File: config.mk
export PLATFORM = ihp-sg13g2
export DESIGN_NAME = apb_master
export DESIGN_NICKNAME = d
export VERILOG_FILES = /design/src/rtl/apb_master.sv
export SDC_FILE = /design/constraint.sdc
export NUM_CORES = 1
export LEC_CHECK = 0
export ABC_AREA = 1
export BUFFER_PORTS_ARGS = -buffer_cell sg13g2_buf_1
export CORE_MARGIN = 22
export CORE_UTILIZATION = 50
export CTS_CLUSTER_DIAMETER = 200
export CTS_CLUSTER_SIZE = 6
export DETAILED_ROUTE_END_ITERATION = 6
export PLACE_DENSITY = 0.81
export RECOVER_POWER = 50
export SLEW_MARGIN = 30
export SYNTH_ARGS = -nofsm -noshare
export SYNTH_HDL_FRONTEND = slang
export SYNTH_SLANG_ARGS = --single-unit
File: constraint.sdc
create_clock -name clk -period 1.4 [get_ports clk]
set_input_delay 0.07 -clock clk [delete_from_list [all_inputs] [get_ports clk]]
set_output_delay 0.07 -clock clk [all_outputs]
set_load 0.01 [all_outputs]
File: src/rtl/apb_master.sv
// APB master bridge: turns single CPU requests into APB
// SETUP/ACCESS transfers with a bounded wait-state timeout.
module apb_master #(
    parameter int BUS_WIDTH = 16,
    parameter int TIMEOUT   = 255
) (
    input  logic                 clk,
    input  logic                 reset,
    input  logic [BUS_WIDTH-1:0] S_MEM_ADDR,
    input  logic [BUS_WIDTH-1:0] S_MEM_IN,
    input  logic                 S_MEM_WE,
    input  logic                 S_REQ,
    output logic [BUS_WIDTH-1:0] S_MEM_OUT,
    output logic                 S_ACK,
    output logic                 S_MEM_BUSY,
    output logic                 S_ERR,
    output logic [BUS_WIDTH-1:0] M_PADDR,
    output logic                 M_PWRITE,
    output logic                 M_PSELx,
    output logic                 M_PENABLE,
    output logic [BUS_WIDTH-1:0] M_PWDATA,
    input  logic [BUS_WIDTH-1:0] M_PRDATA,
    input  logic                 M_PREADY
);

    typedef enum logic [1:0] {IDLE, SETUP, ACCESS, RESP} state_t;

    localparam logic [7:0] TMO = 8'(TIMEOUT);

    state_t               state_q, state_d;
    logic [7:0]           wait_q, wait_d;
    logic [BUS_WIDTH-1:0] addr_q, addr_d;
    logic [BUS_WIDTH-1:0] wdata_q, wdata_d;
    logic [BUS_WIDTH-1:0] rdata_q, rdata_d;
    logic                 write_q, write_d;
    logic                 sel_q, sel_d;
    logic                 en_q, en_d;
    logic                 ack_q, ack_d;
    logic                 err_q, err_d;
    logic                 busy_q, busy_d;

    always_comb begin
        state_d = state_q;
        wait_d  = wait_q;
        addr_d  = addr_q;
        wdata_d = wdata_q;
        rdata_d = rdata_q;
        write_d = write_q;
        sel_d   = 1'b0;
        en_d    = 1'b0;
        ack_d   = 1'b0;
        err_d   = 1'b0;
        unique case (state_q)
            IDLE: begin
                if (S_REQ) begin
                    state_d = SETUP;
                    wait_d  = '0;
                    addr_d  = S_MEM_ADDR;
                    wdata_d = S_MEM_IN;
                    write_d = S_MEM_WE;
                    sel_d   = 1'b1;
                end
            end
            SETUP: begin
                state_d = ACCESS;
                sel_d   = 1'b1;
                en_d    = 1'b1;
            end
            ACCESS: begin
                // A ready on the final allowed cycle still wins.
                if (M_PREADY) begin
                    state_d = RESP;
                    ack_d   = 1'b1;
                    if (!write_q) rdata_d = M_PRDATA;
                end else if (wait_q == TMO) begin
                    state_d = RESP;
                    ack_d   = 1'b1;
                    err_d   = 1'b1;
                    rdata_d = '0;
                end else begin
                    wait_d = wait_q + 8'd1;
                    sel_d  = 1'b1;
                    en_d   = 1'b1;
                end
            end
            RESP: begin
                state_d = IDLE;
            end
            default: begin
                state_d = IDLE;
            end
        endcase
        busy_d = (state_d != IDLE);
    end

    always_ff @(posedge clk) begin
        if (reset) begin
            state_q <= IDLE;
            wait_q  <= '0;
            addr_q  <= '0;
            wdata_q <= '0;
            rdata_q <= '0;
            write_q <= 1'b0;
            sel_q   <= 1'b0;
            en_q    <= 1'b0;
            ack_q   <= 1'b0;
            err_q   <= 1'b0;
            busy_q  <= 1'b0;
        end else begin
            state_q <= state_d;
            wait_q  <= wait_d;
            addr_q  <= addr_d;
            wdata_q <= wdata_d;
            rdata_q <= rdata_d;
            write_q <= write_d;
            sel_q   <= sel_d;
            en_q    <= en_d;
            ack_q   <= ack_d;
            err_q   <= err_d;
            busy_q  <= busy_d;
        end
    end

    assign S_MEM_OUT  = rdata_q;
    assign S_ACK      = ack_q;
    assign S_MEM_BUSY = busy_q;
    assign S_ERR      = err_q;
    assign M_PADDR    = addr_q;
    assign M_PWRITE   = write_q;
    assign M_PSELx    = sel_q;
    assign M_PENABLE  = en_q;
    assign M_PWDATA   = wdata_q;

endmodule
==> results.md, run 1 <==
- Netlist cell types: 19
- PD cells: 588 mW/mm^2
- Wirelength, routed: 13.1 mm
- Routability-driven placement congestion ratio: 0.587
- Leakage: 200 nW
- Clock Tree Buf Depth: 2
- Post-DP HPWL: a little over 9 mm
- Cell seen most often among critical-path stages: nand2_1
- Fraction of the yosys area taken by sequential cells: 61.4%
- Achievable Freq: roughly 770 MHz
- Worst-path maximum fanout: 7
- Kind of critical path: reg2reg
- Post-synthesis sequential element count: 64
- Clk sink count: 64
- Crit-path slowest cell: dfrbpq_1
- Std cell rows: 26
- Critical path arrival: 1.50 ns
- Final Max Tran Viols: 0
- Hold Vio Cnt, Final: 0
- Area inside the core boundary: 0.00991 mm^2
- Initial DRC Count: ~150
- CTS root buf: buf_4
- Total of buffers placed on input and output ports: 106
- Final net count: 615
- Overall die height: 145 um
- Actual slew at the worst max-slew pin: ~0.32 ns
- I/O pin count: 107
- Peak supply drop: roughly 8.8 mV
- Top Metal Used: Metal4
- DRC violations left: 0
- Horiz. Die Dim: roughly 150 um
- GRT Overall Usage: 8.71%
- Metal4 routed wirelength: 663 um
- Violations in the final reports: fanout limit
- Synth warnings: 1
- Crit path largest cell delay: 0.20 ns
- Crit path time final: between 1 and 1.5 ns
- Floorplan die area: 0.0210 mm^2
- Required time worst endpoint: 1.60 ns
- Share of the synthesized area in the top cell type: 61.4%
- Largest cells by area after synthesis: dfrbpq_1 (61%), nand2_1 (7.0%), o21ai_1 (6.2%), inv_1 (5.0%), a21oi_1 (5.0%)
- Sum of internal, switching and leakage power: between 4 and 5 mW
- Sum of routed wire segments on Metal2: 7.20 mm
- Number of maximum-capacitance constraint violations: 0
- Number of vias per cell after detailed routing: 5.11
- Vias: 2864
- Total Metal3 wirelength after detailed routing: 5.23 mm
- Pre-CTS WS: 0.0727 ns
- Detail Route Antenna Nets: 0
- Max_slew headroom: 87.4%
- Number of setup violations in the final report: 0
- Synthesized area per cell: 16.7 um^2
- Mapped Cells: 305
- CTS H-Tree Depth: 4
- Worst-path clk slew: 0.03 ns
- Clock buffer count from CTS: 17
- Launching element type of the critical path: register
- Count of inserted tapcells: 0
- Outcome: finished, violations left
- Initial Utilization: roughly half
- Pin count of the biggest net entering global routing: 17
- Length of the first detailed-routing pass in iterations: 4
- Area growth from synthesis to layout: 50.3%
- Share of cells above drive strength 1: 6.43%
- First-pass GRT wire length: 20.2 mm
- Cell-by-cell trace of the critical path: nand3_1, nor3_2, nand4_1, buf_1, nand3_1, nand2_1, buf_2, nand2_1, nand2_1, nor2_1
- Critical Path End Type: register
- Part of the cycle the worst path needs: 92.4%
- Library cell occupying the most area in the post-synthesis netlist: dfrbpq_1
- Max-fanout violation count: 1
- Hold Crit Class: in2reg
- CTS tree: done
- Global-route congestion overflow total: 0
- Worst clock skew on the final layout: 0.00569 ns
- Antenna diodes: 0
- Mapped Area: roughly 0.0051 mm^2
- Final worst-path setup slack: 0.107 ns
- Initial antenna violation count: 0
- Via count of the first global-routing pass: ~2900
- Clock Latency Late Sink: 0.33 ns
- Wire length per cell after detailed routing: 23.4 um
## where the power goes
group	internal (mW)	switching [mW]
Clock	0.858	0.483
Sequential	2.65	0.0465
Combinational	0.207	0.264
## layout make-up
cell class | instances | area [um^2]
clock buffer | 17 | 392
fill | 385 | 2240
inverter | 47 | 256
multi-input combinational | 178 | 1570
sequential | 64 | 3140
tie | 64 | 464
timing repair buffer | 190 | 1850
## cells in the mapped netlist (all sizes together)
cell type   n
nor2       15
nand4       1
inv        47
nand3      11
a21oi      39
dfrbpq     64
nor3       21
o21ai      35
nand2      51
nor2b       1
nand2b      4
buf        15
tiehi       1
## worst max-delay path: cells and delay by family, from the launching register on
family / cells / cell delay (ns)
simple gates: 8 / 0.75
buf+inv: 2 / 0.23
flops: 1 / 0.20
## cell usage in the layout, fill, tap and decap left out, types with 4 or more instances in the layout
cell           instances
buf_8                 16
o21ai_1               35
nand2b_1               4
nor2_1                15
inv_1                 47
a21oi_2               11
nor3_1                20
nand2_1               49
buf_1                134
a21oi_1               28
tiehi                 64
buf_2                  5
dfrbpq_1              64
dlygate4sd3_1         51
nand3_1               11
## final timing paths
kind	startpoint	to	slack, ns	cells past startpoint
worst max-delay path	wait_q[0]	wait_q[1]	0.11	10
worst min-delay path	S_REQ	M_PWDATA[13]	0.18	5
worst max register to register	wait_q[0]	wait_q[1]	0.11	10
worst min register to register	M_PADDR[15]	M_PADDR[15]	0.29	2
## state kept, by name (all words and copies together) (netlist names)
| signal | cells |
|---|---|
| M_PWDATA | 16 |
| S_MEM_BUSY | 1 |
| S_ACK | 1 |
| wait_q | 8 |
| M_PWRITE | 1 |
| M_PENABLE | 1 |
| M_PADDR | 16 |
| S_ERR | 1 |
| S_MEM_OUT | 16 |
| state_q | 2 |
| M_PSELx | 1 |
## through the flow
| stage | util, % | setup TNS, ns | hold slack, ns | cell area (um^2) | cells |
|---|---|---|---|---|---|
| final | 77.4 | 0 | 0.181 | 7670 | 560 |
| after global routing | 77.4 | -0.0983 | 0.203 | 7670 | 560 |
| after CTS | 77.1 | 0 | 0.129 | 7630 | 556 |
| after detailed placement | 64.7 | 0 | 0.240 | 6410 | 488 |
| after global placement | 64.7 | 0 | 0.239 | 6410 | 488 |
| after floorplan | - | 0 | 0.181 | 5560 | 368 |
## metal layers
| layer | track usage (%) | vias to the layer above |
|---|---|---|
| Metal1 | - | 1476 |
| Metal2 | 24.4 | 1278 |
| Metal3 | 11.9 | 110 |
| Metal4 | 0.263 | 0 |
| Metal5 | 0 | - |
## cell families (layout without fill, tap and decap cells)
group,count (synthesis),after routing,synth area share [%]
buffers and inverters,62,254,7.64
AOI/OAI and AO/OA,74,74,14.3
other,1,64,0.142
and+or+nand+nor,104,104,16.5
DFF,64,64,61.4
## timing repair
item,4_1_cts,5_1_grt
gates resized for setup,0,4
endpoints found under the hold margin,51,0
setup buffers,0,4
hold buffers,51,0
endpoints found under the setup margin,0,21
(Power assumes the default switching activity.)
==> inputs of run 2 (changes only) <==
--- a/config.mk
+++ b/config.mk
@@ -5,10 +5,9 @@
 export SDC_FILE = /design/constraint.sdc
 export NUM_CORES = 1
 export LEC_CHECK = 0
-export ABC_AREA = 1
 export BUFFER_PORTS_ARGS = -buffer_cell sg13g2_buf_1
 export CORE_MARGIN = 22
-export CORE_UTILIZATION = 50
+export CORE_UTILIZATION = 51
 export CTS_CLUSTER_DIAMETER = 200
 export CTS_CLUSTER_SIZE = 6
 export DETAILED_ROUTE_END_ITERATION = 6
==> results.md, run 2 <==
- Worst clock skew on the final layout: 0.00287 ns (-0.00282 ns)
- Largest cells by area after synthesis: dfrbpq_1 (59%), a21oi_1 (11%), nand2_1 (9.8%), nand3_1 (3.7%), a22oi_1 (3.2%)
- Share of the synthesized area in the top cell type: 58.5% (-2.9 points)
- PD cells: 574 mW/mm^2 (-2.4%)
- Synth warnings: 1 (unchanged)
- Critical Path End Type: register
- Clock Tree Buf Depth: 2 (unchanged)
- GRT Metal4 Usage: 0.973% (+0.71 points)
- Outcome: finished, violations left
- Post-synthesis sequential element count: 64 (unchanged)
- Post-DP HPWL: 9.92 mm (+9.6%)
- Synthesized area per cell: 17.2 um^2 (+2.6%)
- Worst r2r dst: S_MEM_OUT[4]
- Final net count: 609 (-0.98%)
- Total of buffers placed on input and output ports: 106 (unchanged)
- Netlist cell types: 28 (+9)
- Part of the cycle the worst path needs: 88.6% (-3.8 points)
- Commonest non-fill, non-tap cells in the layout: buf_1 (133), nand2_1 (73), dfrbpq_1 (64), tiehi (64), a21oi_1 (62)
- Start point of the worst min-delay path: M_PRDATA[4]
- Fraction of the yosys area taken by sequential cells: 58.5% (-2.9 points)
- Setup tns final: 0 ns (unchanged)
- Worst-path maximum fanout: 8 (+1)
- Metal2 usage: 24.7% (+0.35 points)
- Detail Route Antenna Nets: 0 (unchanged)
- I/O pin count: 107 (unchanged)
- Predominant post-synthesis flop cell: dfrbpq_1
- Leakage: 200 nW (-0.30%)
- Via count of the first global-routing pass: 3128 (+8.6%)
- Antenna diodes: 0 (unchanged)
- DRC violations left: 0 (unchanged)
- CTS root buf: buf_4
- First-pass GRT wire length: 22.1 mm (+9.5%)
- Pin count of the biggest net entering global routing: 17 (unchanged)
- Launching element type of the critical path: register
- Routability-driven placement congestion ratio: 0.578 (-1.5%)
- Horiz. Die Dim: 146 um (+1.0%)
- RSZ-0062 raised after global routing: no
- Length of the first detailed-routing pass in iterations: 5 (+1)
- Total placed cells including tap cells: 489 (+0.20%)
- Violations in the final reports: fanout limit
- GRT Overall Usage: 9.39% (+0.68 points)
- Final worst-path setup slack: 0.160 ns (+0.0533 ns)
- CTS tree: done
- Area growth from synthesis to layout: 45.1%
- Required time worst endpoint: 1.60 ns (about the same)
- Final Non-Filler Cells: 554 (-1.1%)
- Actual slew at the worst max-slew pin: 0.289 ns (-0.0276 ns)
- Achievable Freq: 806 MHz (+4.3%)
- Global-route congestion overflow total: 0 (unchanged)
- Floorplan die area: 0.0215 mm^2 (+2.0%)
- Final Max Tran Viols: 0 (unchanged)
- Number of maximum-capacitance constraint violations: 0 (unchanged)
- Reg2Reg Depth: 5 (-5)
- Area inside the core boundary: 0.0100 mm^2 (+1.4%)
- Peak supply drop: 7.70 mV (-13%)
- Crit path time final: 1.24 ns (-0.0533 ns)
- Clk sink count: 64 (unchanged)
- Overall die height: 146 um (+1.0%)
- Clock Latency Late Sink: 0.33 ns (about the same)
- Hold Crit Class: in2reg
- Top cells by count, synth: nand2_1 (72), dfrbpq_1 (64), a21oi_1 (62)
- Kind of critical path: reg2reg
- Wirelength, routed: 14.4 mm (+10%)
- Initial DRC Count: 275 (+79%)
- Post-cts repair resize count: 0 (unchanged)
- Worst-path clk slew: 0.03 ns (about the same)
- Clock buffer count from CTS: 17 (unchanged)
- Reg2reg setup slack: 0.16 ns (+0.05 ns)
- Vias: 3098 (+8.2%)
- Worst r2r src: wait_q[0]
- Number of vias per cell after detailed routing: 5.59 (+9.3%)
- Sum of internal, switching and leakage power: 4.46 mW (-1.2%)
- Count of inserted tapcells: 0 (unchanged)
- Critical path arrival: 1.44 ns (-0.06 ns)
- Mapped Area: 0.00536 mm^2 (+4.9%)
- Library cell occupying the most area in the post-synthesis netlist: dfrbpq_1
- Initial antenna violation count: 0 (unchanged)
- Mapped Cells: 312 (+2.3%)
- End point of the critical path: S_MEM_OUT[4]
- Max_slew headroom: 88.5% (+1.1 points)
- Pre-CTS WS: 0.203 ns (+0.130 ns)
- Most common library cell in the layout ignoring fill and taps: buf_1
- Metal3 Track Usage GR: 13.4% (+1.5 points)
- Max-fanout violation count: 1 (unchanged)
- Initial Utilization: 53.3% (+1.8 points)
- Wire length per cell after detailed routing: 26.0 um (+11%)
- Hold Vio Cnt, Final: 0 (unchanged)
- CTS H-Tree Depth: 4 (unchanged)
- Share of cells above drive strength 1: 4.33% (-2.1 points)
- Startpoint of the worst setup timing path: wait_q[0]
- Global routing's busiest layer: Metal2
- Cell with the most instances after synthesis: nand2_1
- Std cell rows: 26 (unchanged)
- Number of setup violations in the final report: 0 (unchanged)
run 2: cell count changes after synthesis, sizes merged, moves of 3 or more:
cell	before	now
and2	0	3
a22oi	0	16
a21oi	39	62
nor2	15	6
nand2	51	74
buf	15	23
o21ai	35	9
inv	47	9
nand3	11	22
nor3	21	2
nand4	1	5
run 2: how the worst min path moves through the flow:
| stage | endpoint | slack (ns) | cells past startpoint |
|---|---|---|---|
| floorplan | M_PADDR[0] | 0.18 | 2 |
| global placement | M_PWDATA[7] | 0.24 | 3 |
| detailed placement | M_PWDATA[7] | 0.24 | 3 |
| CTS | S_MEM_OUT[4] | 0.02 | 3 |
| global route | S_MEM_OUT[4] | 0.03 | 3 |
| finish | S_MEM_OUT[4] | 0.02 | 3 |
run 2: kinds of logic (layout without fill, tap and decap cells):
family	after synthesis	after routing	synth area share, %
AO/OA/AOI/OAI	90	90	16.0
buffers and inverters	32	211	5.59
flip-flops	64	64	58.5
multiplexers	2	2	0.678
other	1	64	0.136
AND/OR/NAND/NOR	123	123	19.0
run 2: critical path, stage by stage, from the launching register on:
cell	delay, ns
dfrbpq_1	0.24
and2_1	0.18
nand4_1	0.29
buf_1	0.22
nand3_1	0.09
a21oi_1	0.08
run 2: metal layers:
metal / up-vias / wire length, um
Metal5: - / 29
Metal4: 12 / 841
Metal2: 1412 / 7660
Metal1: 1553 / -
Metal3: 121 / 5870
run 2: area by class of cell:
class,instances,area (um^2)
timing repair buffer,185,1820
inverter,9,49.0
clock buffer,17,392
fill,415,2280
tie,64,464
multi-input combinational,215,1910
sequential,64,3140
run 2: repair_timing:
item	in CTS	in global routing
hold endpoints to repair	48	0
hold buffers	48	0
endpoints found under the setup margin	0	0
setup buffers	0	0
run 2: through the flow:
step	area (um^2)	hold slack, ns	utilization [%]
after floorplan	5810	0.176	-
after global placement	6600	0.236	65.7
after detailed placement	6600	0.240	65.7
after CTS	7770	0.0169	77.4
after global routing	7770	0.0338	77.3
final	7770	0.0211	77.3
run 2: report_power, final:
| group | switching [mW] | internal (mW) |
|---|---|---|
| Sequential | 0.0442 | 2.61 |
| Combinational | 0.247 | 0.203 |
| Clock | 0.495 | 0.858 |
